### src/rtl/square_reconstructor.sv
// ---------------------------------------------------------------------------
// square_reconstructor
//   Rebuilds a radicand from a (root, remainder) pair as root*root + remainder
//   with an iterative shift-add multiplier that consumes one root bit per
//   clock. It sits downstream of square_extractor, so the sqrt datapath can
//   be checked end to end.
//
// Optional feature macro: SQUARE_RECON_CHECK_EN
//   When defined, the block samples the original radicand on the input
//   handshake. It then flags a registered mismatch together with the result.
//
// Parameters
//   WIDTH       root width (>= 2); the result is 2*WIDTH bits
//
// Ports
//   clk         rising-edge clock
//   rst         synchronous active-high reset
//   din_valid   root/remainder valid
//   din_ready   block can accept (IDLE only, low while rst is high)
//   root        square root, WIDTH bits
//   remainder   remainder, WIDTH+1 bits (legal range 0..2*root)
//   dout_valid  result valid, held until dout_ready
//   dout_ready  downstream accepts the result
//   dout        root*root + remainder, mod 2**(2*WIDTH)
//   rem_err     remainder > 2*root for the transaction in flight
//   expected    (CHECK_EN) original radicand, sampled on accept
//   mismatch    (CHECK_EN) (dout != expected) | rem_err, valid with dout_valid
// ---------------------------------------------------------------------------
module square_reconstructor #(
    parameter int WIDTH = 4
) (
    input  logic                 clk,
    input  logic                 rst,
    input  logic                 din_valid,
    output logic                 din_ready,
    input  logic [WIDTH-1:0]     root,
    input  logic [WIDTH:0]       remainder,
    output logic                 dout_valid,
    input  logic                 dout_ready,
    output logic [2*WIDTH-1:0]   dout,
`ifdef SQUARE_RECON_CHECK_EN
    input  logic [2*WIDTH-1:0]   expected,
    output logic                 mismatch,
`endif
    output logic                 rem_err
);

    localparam int CNT_W = (WIDTH > 1) ? $clog2(WIDTH) : 1;
    localparam logic [CNT_W-1:0] CNT_LAST = CNT_W'(WIDTH - 1);

    typedef enum logic [1:0] {
        S_IDLE = 2'd0,
        S_CALC = 2'd1,
        S_DONE = 2'd2
    } state_t;

    state_t                 state_q,   state_d;
    logic [2*WIDTH-1:0]     acc_q,     acc_d;
    logic [WIDTH-1:0]       mcand_q,   mcand_d;
    logic [WIDTH-1:0]       mplier_q,  mplier_d;
    logic [CNT_W-1:0]       cnt_q,     cnt_d;
    logic                   rem_err_q, rem_err_d;
`ifdef SQUARE_RECON_CHECK_EN
    logic [2*WIDTH-1:0]     expected_q, expected_d;
    logic                   mismatch_q, mismatch_d;
`endif

    // din_ready is gated by rst so that upstream sees "not ready" for the
    // whole reset window, including the first reset cycle.
    assign din_ready  = (state_q == S_IDLE) && !rst;
    assign dout_valid = (state_q == S_DONE);
    assign dout       = acc_q;
    assign rem_err    = rem_err_q;
`ifdef SQUARE_RECON_CHECK_EN
    assign mismatch   = mismatch_q;
`endif

    always_comb begin
        state_d   = state_q;
        acc_d     = acc_q;
        mcand_d   = mcand_q;
        mplier_d  = mplier_q;
        cnt_d     = cnt_q;
        rem_err_d = rem_err_q;
`ifdef SQUARE_RECON_CHECK_EN
        expected_d = expected_q;
        mismatch_d = mismatch_q;
`endif
        case (state_q)
            S_IDLE: begin
                if (din_valid) begin
                    // The accumulator is seeded with the remainder, so the
                    // multiply loop only has to add the partial products.
                    acc_d     = {{(WIDTH-1){1'b0}}, remainder};
                    mcand_d   = root;
                    mplier_d  = root;
                    cnt_d     = '0;
                    rem_err_d = (remainder > {root, 1'b0});
                    state_d   = S_CALC;
`ifdef SQUARE_RECON_CHECK_EN
                    expected_d = expected;
                    mismatch_d = 1'b0;
`endif
                end
            end
            S_CALC: begin
                if (mplier_q[cnt_q])
                    acc_d = acc_q + ({{WIDTH{1'b0}}, mcand_q} << cnt_q);
                cnt_d = cnt_q + 1'b1;
                if (cnt_q == CNT_LAST) begin
                    cnt_d   = '0;
                    state_d = S_DONE;
`ifdef SQUARE_RECON_CHECK_EN
                    // Uses the final accumulator value so that the flag
                    // lands on the same edge as dout_valid.
                    mismatch_d = (acc_d != expected_q) | rem_err_q;
`endif
                end
            end
            S_DONE: begin
                if (dout_ready)
                    state_d = S_IDLE;
            end
            default: state_d = S_IDLE;
        endcase
    end

    always_ff @(posedge clk) begin
        if (rst) begin
            state_q   <= S_IDLE;
            acc_q     <= '0;
            mcand_q   <= '0;
            mplier_q  <= '0;
            cnt_q     <= '0;
            rem_err_q <= 1'b0;
`ifdef SQUARE_RECON_CHECK_EN
            expected_q <= '0;
            mismatch_q <= 1'b0;
`endif
        end else begin
            state_q   <= state_d;
            acc_q     <= acc_d;
            mcand_q   <= mcand_d;
            mplier_q  <= mplier_d;
            cnt_q     <= cnt_d;
            rem_err_q <= rem_err_d;
`ifdef SQUARE_RECON_CHECK_EN
            expected_q <= expected_d;
            mismatch_q <= mismatch_d;
`endif
        end
    end

endmodule

### config.mk
export PLATFORM = asap7
export DESIGN_NAME = square_reconstructor
export DESIGN_NICKNAME = d
export VERILOG_FILES = /design/src/rtl/square_reconstructor.sv
export SDC_FILE = /design/constraint.sdc
export NUM_CORES = 1
export LEC_CHECK = 0
export ABC_AREA = 1
export BUFFER_PORTS_ARGS = -buffer_cell BUFx2_ASAP7_75t_R
export CAP_MARGIN = 20
export CELL_PAD_IN_SITES_DETAIL_PLACEMENT = 0
export CELL_PAD_IN_SITES_GLOBAL_PLACEMENT = 2
export CORE_ASPECT_RATIO = 2
export CORE_UTILIZATION = 25
export CORNER = BC
export CTS_CLUSTER_SIZE = 16
export DETAILED_ROUTE_END_ITERATION = 10
export GPL_TIMING_DRIVEN = 0
export PLACE_DENSITY_LB_ADDON = 0.1
export SYNTH_ARGS = -nofsm -noshare
export SYNTH_HDL_FRONTEND = slang
export SYNTH_SLANG_ARGS = --single-unit
### constraint.sdc
# times in ps, capacitances in fF
create_clock -name clk -period 560 [get_ports clk]
set_input_delay 84 -clock clk [delete_from_list [all_inputs] [get_ports clk]]
set_output_delay 84 -clock clk [all_outputs]
set_load 2 [all_outputs]
==> results of run 1 <==
[per-layer routing]
layer	vias up	part of all wire (%)	GRT usage [%]
M1	644	-	-
M2	842	30	8.00
M3	40	61	13.5
M4	19	2.9	0.833
M5	0	5.5	1.91
M6	0	0	0
M7	-	0	0
[stage by stage]
step / cell area, um2 / total power, W / utilization, % / instances
6_report: 26.6 / 0.000132 / 31.4 / 307
5_1_grt: 26.6 / 0.000137 / 31.4 / 307
3_5_place_dp: 26.2 / 0.000103 / 31.0 / 303
3_3_place_gp: 26.2 / 0.000103 / 31.0 / 303
4_1_cts: 26.6 / 0.000133 / 31.4 / 307
2_1_floorplan: 21.8 / 0.0000944 / - / 185
[worst max-delay path: stages]
cell and delay, ps:
BUFx6f_ASAP7_75t_R 12, INVx1_ASAP7_75t_R 13, BUFx2_ASAP7_75t_R 26, AND3x1_ASAP7_75t_R 21, BUFx2_ASAP7_75t_R 15
[how the worst min path moves through the flow]
stage                         end  slack, ps  cells after the start
final                     dout[0]         49                      1
after global placement    dout[7]         48                      2
after global routing      dout[0]         51                      1
after CTS                 dout[0]         49                      1
after detailed placement  dout[0]         48                      1
after floorplan           dout[7]         46                      2
[cell type report]
| type | instances | area [um2] |
|---|---|---|
| tap | 96 | 2.80 |
| clock buffer | 4 | 0.379 |
| inverter | 35 | 1.76 |
| timing repair buffer | 22 | 1.60 |
| multi-input combinational | 127 | 14.4 |
| sequential | 17 | 4.96 |
| fill | 439 | 58.1 |
| buffer | 6 | 0.729 |
[layout by cell type, fill, tap and decap left out, types with 3 or more instances in the layout]
cell type,instances
INVx1_ASAP7_75t_R,31
BUFx2_ASAP7_75t_R,25
NAND2x1_ASAP7_75t_R,21
DFFHQNx1_ASAP7_75t_R,17
AOI21x1_ASAP7_75t_R,14
OAI21x1_ASAP7_75t_R,13
NOR2x1_ASAP7_75t_R,13
OA21x2_ASAP7_75t_R,11
NAND2x2_ASAP7_75t_R,8
AO21x1_ASAP7_75t_R,6
AND2x2_ASAP7_75t_R,5
NOR2x2_ASAP7_75t_R,4
OA211x2_ASAP7_75t_R,4
AND3x1_ASAP7_75t_R,3
AND2x4_ASAP7_75t_R,3
XOR2x2_ASAP7_75t_R,3
NAND3x1_ASAP7_75t_R,3
AO22x1_ASAP7_75t_R,3
BUFx4_ASAP7_75t_R,3
[sequential cells by signal, summed over array words and instances, names as in the netlist]
name      count
rem_err       1
state_q       2
mplier_q      4
cnt_q         2
dout          8
[Yosys cell counts]
| master | n |
|---|---|
| INVx1_ASAP7_75t_R | 31 |
| NAND2x1_ASAP7_75t_R | 21 |
| DFFHQNx1_ASAP7_75t_R | 17 |
| AOI21x1_ASAP7_75t_R | 14 |
| NOR2x1_ASAP7_75t_R | 13 |
| OAI21x1_ASAP7_75t_R | 13 |
| OA21x2_ASAP7_75t_R | 11 |
| NAND2x2_ASAP7_75t_R | 8 |
| AO21x1_ASAP7_75t_R | 6 |
| AND2x2_ASAP7_75t_R | 5 |
| NOR2x2_ASAP7_75t_R | 4 |
| OA211x2_ASAP7_75t_R | 4 |
| AND2x4_ASAP7_75t_R | 3 |
| AND3x1_ASAP7_75t_R | 3 |
| AO22x1_ASAP7_75t_R | 3 |
| NAND3x1_ASAP7_75t_R | 3 |
| XOR2x2_ASAP7_75t_R | 3 |
| AO221x1_ASAP7_75t_R | 2 |
| BUFx2_ASAP7_75t_R | 2 |
| BUFx3_ASAP7_75t_R | 2 |
| MAJx2_ASAP7_75t_R | 2 |
| OR2x2_ASAP7_75t_R | 2 |
| AO32x1_ASAP7_75t_R | 1 |
| AOI221x1_ASAP7_75t_R | 1 |
| AOI22x1_ASAP7_75t_R | 1 |
| BUFx12f_ASAP7_75t_R | 1 |
| BUFx6f_ASAP7_75t_R | 1 |
| FAx1_ASAP7_75t_R | 1 |
| INVx11_ASAP7_75t_R | 1 |
| INVx2_ASAP7_75t_R | 1 |
| INVx3_ASAP7_75t_R | 1 |
| INVx4_ASAP7_75t_R | 1 |
| NOR3x1_ASAP7_75t_R | 1 |
| OA22x2_ASAP7_75t_R | 1 |
| XNOR2x1_ASAP7_75t_R | 1 |
[logic make-up after synthesis]
| kind of cell | share of synthesized area (%) |
|---|---|
| and+or+nand+nor | 30.6 |
| DFF | 22.7 |
| AOI/OAI and AO/OA | 30.1 |
| buffers and inverters | 11.4 |
| adders and majority gates | 2.14 |
| xor gates and xnor gates | 3.01 |
[power by group through the flow]
stage | logic [W] | clock network [W] | registers (W)
floorplan | 0.0000408 | 0 | 0.0000537
global placement | 0.0000492 | 0 | 0.0000541
detailed placement | 0.0000493 | 0 | 0.0000541
CTS | 0.0000495 | 0.0000312 | 0.0000525
global route | 0.0000514 | 0.0000326 | 0.0000526
finish | 0.0000488 | 0.0000305 | 0.0000525
==> out/results.md, run 1 <==
| Step | Parameter | This run |
|:---|:---|:---|
| outcome | Run status | finished clean |
| setup path | Peak fanout along the critical path | 10 |
| power | P_sw | 0.0000472 W |
| global route | Pin count of the biggest net entering global routing | 11 |
| placement | Gp weighted congestion | 0.556 |
| power | Power density of the placed cells | 4950 nW/um2 |
| power | Combinational power share | 37.1% |
| synth | Number of warnings reported in the yosys synthesis log | 1 |
| synth | Synthesized Nets | 199 |
| sta | Max-slew violation count | 0 |
| finish | Fraction of layout instances using a drive strength above 1 | 37.4% |
| synth | Cell area after synthesis | 21.8 um2 |
| route | Detailed-routed wire length on M4 | 15 um |
| cts | Register clock-pin slew on the reported worst setup and hold paths | 15 ps |
| finish | Area delta synth->final | 21.9% |
| sta | Clk_skew | 2.03 ps |
| setup path | Depth of the worst register-to-register path | 13 |
| flow run | Max-capacitance violation count | 0 |
| synth | Mapped Avg Cell Area | 0.118 um2 |
| finish | Final nets | 226 |
| floorplan | Num rows | 48 |
| power | Part of the power in the clock network | 23.1% |
| route | Final wirelength | 524 um |
| setup path | CP Launch Point | rst |
| sta | Post-route setup TNS | 0 ps |
| sta | Worst slew margin relative to its limit | 83.8% |
| route | Routed len/inst | 1.71 um |
| global route | Gr ovfl total | 0 |
| floorplan | DIE AREA | 131 um2 |
| power | IR Drop Worst-Case VDD | 0.876 mV |
| power | Leakage power total | 16.1 nW |
| power | Switching share of power | 35.8% |
| route | Via density | 5.03 |
| sta | Minimum clock period after layout | 258 ps |
| placement | Minimum setup slack after placement | 295 ps |
| placement | HPWL after detailed placement | 460 um |
| cts | Count of instances resized after the clock tree is built | 0 |
| floorplan | Starting density of the core | 25.8% |
| power | Cell-internal power | 0.0000846 W |
| setup path | Startpoint of the lowest-slack register-to-register path | cnt_q[0] |
| setup path | Data required time of the critical path | 476 ps |
| synth | Seq/Total Area, Yosys | 22.7% |
| setup path | Arrival time reported for the critical path endpoint | 174 ps |
| global route | Global-route wire length before repair | 809 um |
| setup path | Kind of end point of the critical path | output port |
| cts | H-tree levels | 1 |
| synth | Synth cell types | 35 |
| cts | Count of buffers added by post-CTS timing repair for setup | 0 |
| cts | Num CTS Buffers | 3 |
| sta | Slew at the pin with the worst max-slew slack | 52.0 ps |
| cts | Maximum buffer depth of the clock tree | 2 |
| route | M3 routed wirelength | 319 um |
| global route | Via count of the first global-routing pass | 1613 |
| cts | Clock sinks | 17 |
| route | Wire length the detailed router placed on M2 | 158 um |
| setup path | Worst R2R End | dout[6] |
| power | Relative contribution of sequential cells to total power | 39.8% |
| setup path | Category of the critical setup timing path | input pin to output port |
| floorplan | Die extent in x | 8.60 um |
| cts | CTS Hold Buffers Added | 0 |
| route | Remaining routing DRC violations | 0 |
| cts | CTS tree | done |
| sta | Setup ws final | 302 ps |
| sta | Max frequency | 3880 MHz |
| sta | Unrepaired setup endpoints after global routing | no |
| synth | Largest area contributor in the synthesized netlist | DFFHQNx1_ASAP7_75t_R |
| sta | Post-route worst hold slack | 48.9 ps |
| synth | Area fraction of the dominant cell type after synthesis | 22.7% |
| setup path | Kind of launch point of the worst setup path | input pin |
| floorplan | Top-level I/O count | 24 |
| floorplan | Vert. Die Dim | 15.2 um |
| setup path | End point of the critical path | din_ready |
| route | Detailed Routing Iterations Pass 1 | 2 |
| cts | Insertion delay of the later-clocked pin in the worst-skew pair | 38 ps |
| synth | Register bit total from synthesis | 17 |
| route | Vias after detailed routing | 1545 |
| min path | Worst hold path class | flop to flop |
| sta | Final setup violation count | 0 |
| setup path | Setup slack of the most critical reg-to-reg path | 311 ps |
| synth | Post-Syn Instances | 185 |
| global route | Total GRT Usage | 5.11% |
| route | Drt first-iter violations | 8 |
| finish | ANT cells | 0 |
| floorplan | Core box area | 84.7 um2 |
| placement | Number of port buffers | 22 |
| cts | CTS Root Buffer Type | BUFx4_ASAP7_75t_R |
| route | Number of nets with antenna violations after routing | 0 |
| sta | Final count of hold timing violations | 0 |
| sta | Post-route clock period utilization | 46.0% |
| min path | Startpoint of the worst hold path | dout[0] |
| synth | Largest cells by area after synthesis | DFFHQNx1_ASAP7_75t_R (23%), NAND2x1_ASAP7_75t_R (8.4%), AOI21x1_ASAP7_75t_R (7.5%) |
Note: power is estimated with default switching activity, not from simulation.
==> run 2: changes to the inputs <==
--- a/config.mk
+++ b/config.mk
@@ -5,7 +5,7 @@
 export SDC_FILE = /design/constraint.sdc
 export NUM_CORES = 1
 export LEC_CHECK = 0
-export ABC_AREA = 1
+export ABC_AREA = 0
 export BUFFER_PORTS_ARGS = -buffer_cell BUFx2_ASAP7_75t_R
 export CAP_MARGIN = 20
 export CELL_PAD_IN_SITES_DETAIL_PLACEMENT = 0
==> constraint.sdc (replaced) <==
# times in ps, capacitances in fF
create_clock -name clk -period 250 [get_ports clk]
set_input_delay 37.5 -clock clk [delete_from_list [all_inputs] [get_ports clk]]
set_output_delay 37.5 -clock clk [all_outputs]
set_load 2 [all_outputs]
==> run 2 against run 1 <==
The run now ends with setup timing unresolved. Clock-buffer cell count did not move. Global-route usage rose by 0.19 points. Hold slack got worse by 36 ps. Setup slack worse by 330 ps. Critical endpoint is now dout[4].
==> out/results.md, run 2 <==
| Step | Parameter | This run | vs previous |
|:---|:---|:---|:---|
| min path | Hold depth | 3 | was 1 |
| sta | Post-route worst hold slack | 13.3 ps | was 48.9 ps |
| floorplan | DIE AREA | 137 um2 | was 131 um2 |
| global route | Pin count of the biggest net entering global routing | 12 | was 11 |
| cts | CTS Root Buffer Type | BUFx4_ASAP7_75t_R | unchanged |
| outcome | Violated checks | setup timing |  |
| setup path | Worst R2R End | dout[4] | was dout[6] |
| setup path | CP Launch Point | cnt_q[0] | was rst |
| setup path | Peak fanout along the critical path | 3 | was 10 |
| power | Switching share of power | 30.4% | was 35.8% |
| route | Detailed Routing Iterations Pass 1 | 2 | unchanged |
| placement | DP Cell Count | 310 | was 303 |
| sta | Setup ws final | -23.3 ps | was 302 ps |
| sta | Post-route clock period utilization | 109% |  |
| setup path | Kind of end point of the critical path | flop | was output port |
| placement | Number of port buffers | 22 | unchanged |
| finish | Most used cells in the layout excluding fill and tap cells | BUFx2_ASAP7_75t_R (27), INVx1_ASAP7_75t_R (21), NAND2x1_ASAP7_75t_R (16), AO21x1_ASAP7_75t_R (16), DFFHQNx1_ASAP7_75t_R (16) | was INVx1_ASAP7_75t_R (31), BUFx2_ASAP7_75t_R (25), NAND2x1_ASAP7_75t_R (21) |
| floorplan | Starting density of the core | 25.8% | about the same |
| route | M3 routed wirelength | 347 um | was 319 um |
| cts | H-tree levels | 1 | unchanged |
| min path | Startpoint of the worst hold path | dout_ready | was dout[0] |
| setup path | Kind of launch point of the worst setup path | flop | was input pin |
| finish | Area delta synth->final | 29.6% | was 21.9% |
| cts | Clock sinks | 17 | unchanged |
| cts | CTS tree | done | unchanged |
| setup path | End point of the critical path | dout[4] | was din_ready |
| outcome | Run status | finished with violations | was finished clean |
| global route | Total GRT Usage | 5.30% | was 5.11% |
| synth | Mapped Avg Cell Area | 0.121 um2 | was 0.118 um2 |
| synth | Commonest cells in the synthesized netlist | INVx1_ASAP7_75t_R (22), DFFHQNx1_ASAP7_75t_R (17), AO21x1_ASAP7_75t_R (16), NAND2x1_ASAP7_75t_R (16), OR3x1_ASAP7_75t_R (11) | was INVx1_ASAP7_75t_R (31), NAND2x1_ASAP7_75t_R (21), DFFHQNx1_ASAP7_75t_R (17) |
| synth | Cell area after synthesis | 23.0 um2 | was 21.8 um2 |
| flow run | Max-capacitance violation count | 0 | unchanged |
| synth | Area fraction of the dominant cell type after synthesis | 21.5% | was 22.7% |
| setup path | Category of the critical setup timing path | flop to flop | was input pin to output port |
| floorplan | Vert. Die Dim | 15.6 um | was 15.2 um |
| power | Part of the power in the clock network | 33.1% | was 23.1% |
| sta | Unrepaired setup endpoints after global routing | yes | was no |
| sta | Worst slew margin relative to its limit | 85.5% | was 83.8% |
| floorplan | Die extent in x | 8.79 um | was 8.60 um |
| power | Leakage power total | 20.1 nW | was 16.1 nW |
| global route | Global-route wire length before repair | 886 um | was 809 um |
| sta | Minimum clock period after layout | 273 ps |  |
| finish | Core Util, Final | 33.4% | was 31.4% |
| power | Relative contribution of sequential cells to total power | 32.5% | was 39.8% |
| finish | Fill cell count | 478 | was 439 |
| route | Final wirelength | 584 um | was 524 um |
| finish | Fraction of layout instances using a drive strength above 1 | 47.4% | was 37.4% |
| route | Vias after detailed routing | 1847 | was 1545 |
| sta | Final setup violation count | 2 | was 0 |
| route | Number of nets with antenna violations after routing | 0 | unchanged |
| finish | Sequential cell area | 4.97 um2 | was 4.96 um2 |
| cts | Maximum buffer depth of the clock tree | 2 | unchanged |
| finish | Fin cells | 328 | was 307 |
| power | P_sw | 0.000112 W | was 0.0000472 W |
| route | Wire length the detailed router placed on M2 | 197 um | was 158 um |
| synth | Register bit total from synthesis | 17 | unchanged |
| cts | Insertion delay of the later-clocked pin in the worst-skew pair | 40 ps | was 38 ps |
| global route | Gr ovfl total | 0 | unchanged |
| setup path | Data required time of the critical path | 285 ps | was 476 ps |
| synth | Largest cells by area after synthesis | DFFHQNx1_ASAP7_75t_R (22%), AO21x1_ASAP7_75t_R (6.1%), NAND2x1_ASAP7_75t_R (6.1%) | was DFFHQNx1_ASAP7_75t_R (23%), NAND2x1_ASAP7_75t_R (8.4%), AOI21x1_ASAP7_75t_R (7.5%) |
| synth | Seq/Total Area, Yosys | 21.5% | was 22.7% |
| synth | Fraction of registers with async set or reset after synthesis | 0% | unchanged |
| cts | Num CTS Buffers | 3 | unchanged |
| synth | Synth cell types | 39 | was 35 |
| route | Via density | 5.63 | was 5.03 |
| cts | CTS Hold Buffers Added | 0 | unchanged |
| finish | Largest register FFs | 8 | unchanged |
| power | Cell-internal power | 0.000257 W | was 0.0000846 W |
| floorplan | Core box area | 89.3 um2 | was 84.7 um2 |
| global route | Via count of the first global-routing pass | 1795 | was 1613 |
| finish | ANT cells | 0 | unchanged |
| synth | Most instantiated flip-flop cell in the synthesis netlist | DFFHQNx1_ASAP7_75t_R | unchanged |
| power | Combinational power share | 34.4% | was 37.1% |
| placement | HPWL after detailed placement | 469 um | was 460 um |
| finish | Final nets | 245 | was 226 |
| floorplan | Num rows | 49 | was 48 |
| sta | Max-slew violation count | 0 | unchanged |
| finish | Area of combinational cells with multiple inputs | 15.9 um2 | was 14.4 um2 |
| cts | Register clock-pin slew on the reported worst setup and hold paths | 18 ps | was 15 ps |
| finish | Most common cell after layout, fill and taps aside | BUFx2_ASAP7_75t_R | was INVx1_ASAP7_75t_R |
| route | Detailed-routed wire length on M4 | 22 um | was 15 um |
| sta | Max frequency | 3660 MHz |  |
| setup path | Depth of the worst register-to-register path | 11 | was 13 |
| route | Routed len/inst | 1.78 um | was 1.71 um |
| power | Power density of the placed cells | 12400 nW/um2 | was 4950 nW/um2 |
| synth | Number of warnings reported in the yosys synthesis log | 1 | unchanged |
| synth | Synthesized Nets | 204 | was 199 |
| sta | Slew at the pin with the worst max-slew slack | 46.3 ps | was 52.0 ps |
| min path | Worst hold path class | input pin to flop | was flop to flop |
| sta | Clk_skew | 2.38 ps | was 2.03 ps |
| synth | Most frequent cell after synthesis | INVx1_ASAP7_75t_R | unchanged |
| route | Drt first-iter violations | 27 | was 8 |
| synth | Post-Syn Instances | 190 | was 185 |
| synth | Largest area contributor in the synthesized netlist | DFFHQNx1_ASAP7_75t_R | unchanged |
| power | IR Drop Worst-Case VDD | 3.06 mV | was 0.876 mV |
| setup path | Arrival time reported for the critical path endpoint | 308 ps | was 174 ps |
| setup path | Setup slack of the most critical reg-to-reg path | -23 ps | was 311 ps |
| floorplan | Top-level I/O count | 24 | unchanged |
| sta | Final count of hold timing violations | 0 | unchanged |
| route | Remaining routing DRC violations | 0 | unchanged |
| placement | Gp weighted congestion | 0.516 | was 0.556 |
| setup path | Startpoint of the lowest-slack register-to-register path | cnt_q[0] | unchanged |
run 2: cell type report:
class	count	area share [%]
buffer	11	3.96
clock buffer	4	2.49
inverter	24	3.81
multi-input combinational	137	53.4
sequential	17	16.7
tap	98	9.57
timing repair buffer	37	10.2
run 2: how the worst min path moves through the flow:
stage / to / slack (ps)
after floorplan: dout[0] / 43
after global placement: dout[0] / 46
after detailed placement: dout[0] / 45
after CTS: state_q[1] / 13
after global routing: state_q[1] / 13
final: state_q[1] / 13
run 2: logic make-up (layout without fill, tap and decap cells):
logic type,count (synthesis),in the layout,share of synthesized area [%]
XOR/XNOR,5,5,3.48
adder cells (fa/ha/maj),5,5,3.16
buffers and inverters,36,76,10.3
AO/OA/AOI/OAI,55,55,31.7
AND/OR/NAND/NOR,72,72,29.8
flip-flops,17,17,21.5
run 2: stage by stage:
step	worst slack [ps]	cell area, um2	power [W]	TNS [ps]
4_1_cts	-25.1	29.6	0.000371	-41.7
2_1_floorplan	-40.3	23.2	0.000218	-60.0
3_5_place_dp	-58.7	27.6	0.000240	-95.6
6_report	-23.3	29.9	0.000369	-36.7
3_3_place_gp	-59.9	27.6	0.000240	-96.3
5_1_grt	-29.7	29.9	0.000379	-49.9
run 2: what timing repair did:
action / 4_1_cts / 5_1_grt
gates resized for setup: 5 / 3
pin swaps: 8 / 4
endpoints found under the setup margin: 2 / 4
setup buffers: 12 / 3
run 2: layer usage:
layer / GRT usage, % / vias to the layer above / part of all wire (%)
M1: - / 749 / -
M2: 9.02 / 1027 / 34
M3: 13.0 / 55 / 59
M4: 1.21 / 16 / 3.8
M5: 1.91 / 0 / 2.7
M6: 0 / 0 / 0
M7: 0 / - / 0
run 2: power by group through the flow:
stage | clock (W) | combinational [W] | sequential, W
global placement | 0 | 0.000115 | 0.000125
global route | 0.000127 | 0.000132 | 0.000121
floorplan | 0 | 0.0000950 | 0.000123
CTS | 0.000124 | 0.000127 | 0.000120
finish | 0.000122 | 0.000127 | 0.000120
detailed placement | 0 | 0.000115 | 0.000125
run 2: worst max-delay path, cell delays in order (launching register included):
cell	delay (ps)
DFFHQNx2_ASAP7_75t_R	47
BUFx6f_ASAP7_75t_R	16
AND2x4_ASAP7_75t_R	14
AND3x4_ASAP7_75t_R	21
FAx1_ASAP7_75t_R	17
OR2x2_ASAP7_75t_R	22
OA211x2_ASAP7_75t_R	25
AO221x1_ASAP7_75t_R	24
OAI21x1_ASAP7_75t_R	13
XOR2x2_ASAP7_75t_R	29
AND3x1_ASAP7_75t_R	20
OA31x2_ASAP7_75t_R	19
==> run 3: changes to the inputs <==
--- a/config.mk
+++ b/config.mk
@@ -8,8 +8,8 @@
 export ABC_AREA = 0
 export BUFFER_PORTS_ARGS = -buffer_cell BUFx2_ASAP7_75t_R
 export CAP_MARGIN = 20
-export CELL_PAD_IN_SITES_DETAIL_PLACEMENT = 0
-export CELL_PAD_IN_SITES_GLOBAL_PLACEMENT = 2
+export CELL_PAD_IN_SITES_DETAIL_PLACEMENT = 1
+export CELL_PAD_IN_SITES_GLOBAL_PLACEMENT = 1
 export CORE_ASPECT_RATIO = 2
 export CORE_UTILIZATION = 25
 export CORNER = BC
==> run 3 against run 2 <==
The run still ends with setup timing unresolved. Hold slack got worse by 0.62 ps. Total power increased by 0.56%. Via count decreased by 1.9%. Largest cell class unchanged. Largest power group unchanged.
==> out/results.md, run 3 (same netlist as run 2, synthesis figures left out) <==
| Step | Parameter | This run | vs previous |
|:---|:---|:---|:---|
| outcome | Run status | finished with violations | unchanged |
| outcome | Violated checks | setup timing | unchanged |
| setup path | Worst path bufs/invs | 1 | unchanged |
| setup path | Data required time of the critical path | 284 ps | was 285 ps |
| placement | Gp weighted congestion | 0.506 | was 0.516 |
| sta | Post-route worst hold slack | 12.7 ps | was 13.3 ps |
| min path | Hold depth | 2 | was 3 |
| finish | Design area | 29.8 um2 | was 29.9 um2 |
| global route | Total GRT Usage | 5.85% | was 5.30% |
| route | Routed len/inst | 1.87 um | was 1.78 um |
| min path | Startpoint of the worst hold path | rst | was dout_ready |
| setup path | CP max stage cell | DFFHQNx2_ASAP7_75t_R | unchanged |
| finish | Area of combinational cells with multiple inputs | 15.9 um2 | unchanged |
| sta | Slew at the pin with the worst max-slew slack | 48.3 ps | was 46.3 ps |
| finish | Area delta synth->final | 29.5% | was 29.6% |
| finish | Fraction of layout instances using a drive strength above 1 | 47.2% | was 47.4% |
| route | Remaining routing DRC violations | 0 | unchanged |
| floorplan | Die extent in x | 8.79 um | unchanged |
| cts | Insertion delay of the later-clocked pin in the worst-skew pair | 40 ps | about the same |
| finish | Most common cell after layout, fill and taps aside | BUFx2_ASAP7_75t_R | unchanged |
| floorplan | DIE AREA | 137 um2 | unchanged |
| global route | Gr ovfl total | 0 | unchanged |
| sta | Minimum clock period after layout | 275 ps | was 273 ps |
| sta | Max frequency | 3640 MHz | was 3660 MHz |
| cts | Clock sinks | 17 | unchanged |
| floorplan | Core box area | 89.3 um2 | unchanged |
| cts | CTS Hold Buffers Added | 0 | unchanged |
| power | Leakage power total | 20.0 nW | was 20.1 nW |
| finish | Sequential cell area | 4.97 um2 | unchanged |
| finish | Fill cell count | 567 | was 478 |
| route | Number of nets with antenna violations after routing | 0 | unchanged |
| global route | Highest-utilization routing layer at the global route stage | M3 | unchanged |
| global route | Pin count of the biggest net entering global routing | 12 | unchanged |
| power | Power density of the placed cells | 12400 nW/um2 | about the same |
| global route | M3 usage | 14.9% | was 13.0% |
| setup path | Peak fanout along the critical path | 3 | unchanged |
| finish | Largest register FFs | 8 | unchanged |
| sta | Post-route clock period utilization | 110% | was 109% |
| global route | Via count of the first global-routing pass | 1863 | was 1795 |
| global route | GR Util M4 | 1.21% | unchanged |
| cts | CTS tree | done | unchanged |
| sta | Unrepaired setup endpoints after global routing | yes | unchanged |
| route | Vias after detailed routing | 1812 | was 1847 |
| placement | Placed Area | 27.6 um2 | unchanged |
| cts | H-tree levels | 1 | unchanged |
| floorplan | Vert. Die Dim | 15.6 um | unchanged |
| setup path | Category of the critical setup timing path | flop to flop | unchanged |
| route | Drt first-iter violations | 20 | was 27 |
| setup path | Arrival time reported for the critical path endpoint | 309 ps | was 308 ps |
| cts | CTS Root Buffer Type | BUFx4_ASAP7_75t_R | unchanged |
| sta | Worst slew margin relative to its limit | 84.9% | was 85.5% |
| finish | Core Util, Final | 33.4% | about the same |
| setup path | Kind of launch point of the worst setup path | flop | unchanged |
| setup path | Setup slack of the most critical reg-to-reg path | -25 ps | was -23 ps |
| power | IR Drop Worst-Case VDD | 4.35 mV | was 3.06 mV |
| sta | Final count of hold timing violations | 0 | unchanged |
| min path | Worst hold path class | input pin to flop | unchanged |
| setup path | Worst stage delay on the critical path | 47 ps | about the same |
| sta | Max-slew violation count | 0 | unchanged |
| finish | ANT cells | 0 | unchanged |
| cts | Register clock-pin slew on the reported worst setup and hold paths | 18 ps | about the same |
| route | Detailed Routing Iterations Pass 1 | 3 | was 2 |
| flow run | Max-capacitance violation count | 0 | unchanged |
| min path | Hold worst-path end | state_q[1] | unchanged |
| sta | Clk_skew | 1.75 ps | was 2.38 ps |
| cts | Maximum buffer depth of the clock tree | 2 | unchanged |
| setup path | Startpoint of the lowest-slack register-to-register path | cnt_q[0] | unchanged |
| placement | Number of port buffers | 22 | unchanged |
| setup path | Series of cell instances along the critical path | BUFx6f > AND2x4 > AND3x4 > FAx1 > OR2x2 > OA211x2 > AO221x1 > OAI21x1 > XOR2x2 > AND3x1 > OA31x2 | unchanged |
| finish | Most used cells in the layout excluding fill and tap cells | BUFx2_ASAP7_75t_R (27), INVx1_ASAP7_75t_R (21), NAND2x1_ASAP7_75t_R (16), AO21x1_ASAP7_75t_R (16), DFFHQNx1_ASAP7_75t_R (16) | unchanged |
| cts | Num CTS Buffers | 3 | unchanged |
| floorplan | Num rows | 49 | unchanged |
| setup path | Worst R2R End | dout[4] | unchanged |
| finish | Final nets | 244 | was 245 |
| setup path | Kind of end point of the critical path | flop | unchanged |
| route | Via density | 5.54 | was 5.63 |
| sta | Final setup violation count | 2 | unchanged |
| sta | Setup ws final | -24.9 ps | was -23.3 ps |
| floorplan | Top-level I/O count | 24 | unchanged |
| setup path | Depth of the worst register-to-register path | 11 | unchanged |
| global route | Global-route wire length before repair | 959 um | was 886 um |
| global route | M2 track demand over resource | 9.30% | was 9.02% |
| route | Final wirelength | 613 um | was 584 um |
| placement | HPWL after detailed placement | 494 um | was 469 um |
| floorplan | Starting density of the core | 25.8% | unchanged |
| setup path | Top delay family on crit path | compound AO/OA/AOI/OAI gates | unchanged |
==> run 3: changes by cell type in the layout (fill, tap and decap cells not counted) <==
| cell | before | now |
|---|---|---|
| BUFx3_ASAP7_75t_R | 13 | 12 |
| BUFx6f_ASAP7_75t_R | 6 | 8 |
| BUFx4f_ASAP7_75t_R | 2 | 0 |
==> run 3: how the worst max path moves through the flow <==
stage,slack (ps),from,cells after the start,end
6_report,-25,cnt_q[0],11,dout[4]
3_3_place_gp,-59,cnt_q[0],11,dout[4]
3_5_place_dp,-59,cnt_q[0],11,dout[4]
4_1_cts,-27,cnt_q[0],11,dout[4]
5_1_grt,-33,cnt_q[0],11,dout[4]
2_1_floorplan,-40,cnt_q[0],11,dout[4]
==> run 3: power breakdown <==
group / switching, W / internal, W
clock network: 0.0000418 / 0.0000819
logic: 0.0000623 / 0.0000649
registers: 0.00000927 / 0.000111
==> run 3: layer usage <==
metal	vias to the layer above	routed length, um	share of wire [%]
M7	-	0	0
M2	1003	200	33
M4	20	18	2.9
M1	747	-	-
M3	42	372	61
M5	0	21	3.4
M6	0	0	0
==> run 3: area by class of cell <==
type	count	share of cell area [%]
Sequential cell	17	16.7
Timing Repair Buffer	36	10.1
Inverter	24	3.81
Multi-Input combinational cell	137	53.4
Clock buffer	4	2.49
Buffer	11	3.96
Tap cell	98	9.58
==> run 3: repair_timing <==
action                                  in CTS  in global routing
resized for setup                            5                  5
endpoints found under the setup margin       2                  7
setup buffers                               12                  2
pin swaps                                   10                  6
==> run 3: metrics by stage <==
| step | setup TNS, ps | worst slack, ps | instances | power, W |
|---|---|---|---|---|
| global route | -57.9 | -33.0 | 327 | 0.000384 |
| detailed placement | -94.3 | -58.8 | 310 | 0.000240 |
| finish | -38.3 | -24.9 | 327 | 0.000371 |
| floorplan | -60.0 | -40.3 | 190 | 0.000218 |
| CTS | -44.4 | -26.7 | 326 | 0.000375 |
| global placement | -96.4 | -59.5 | 310 | 0.000240 |
==> run 3: worst reg2reg max path: stages (launching register included) <==
cell,delay [ps]
DFFHQNx2_ASAP7_75t_R,47
BUFx6f_ASAP7_75t_R,16
AND2x4_ASAP7_75t_R,15
AND3x4_ASAP7_75t_R,22
FAx1_ASAP7_75t_R,17
OR2x2_ASAP7_75t_R,22
OA211x2_ASAP7_75t_R,27
AO221x1_ASAP7_75t_R,25
OAI21x1_ASAP7_75t_R,13
XOR2x2_ASAP7_75t_R,29
AND3x1_ASAP7_75t_R,20
OA31x2_ASAP7_75t_R,19
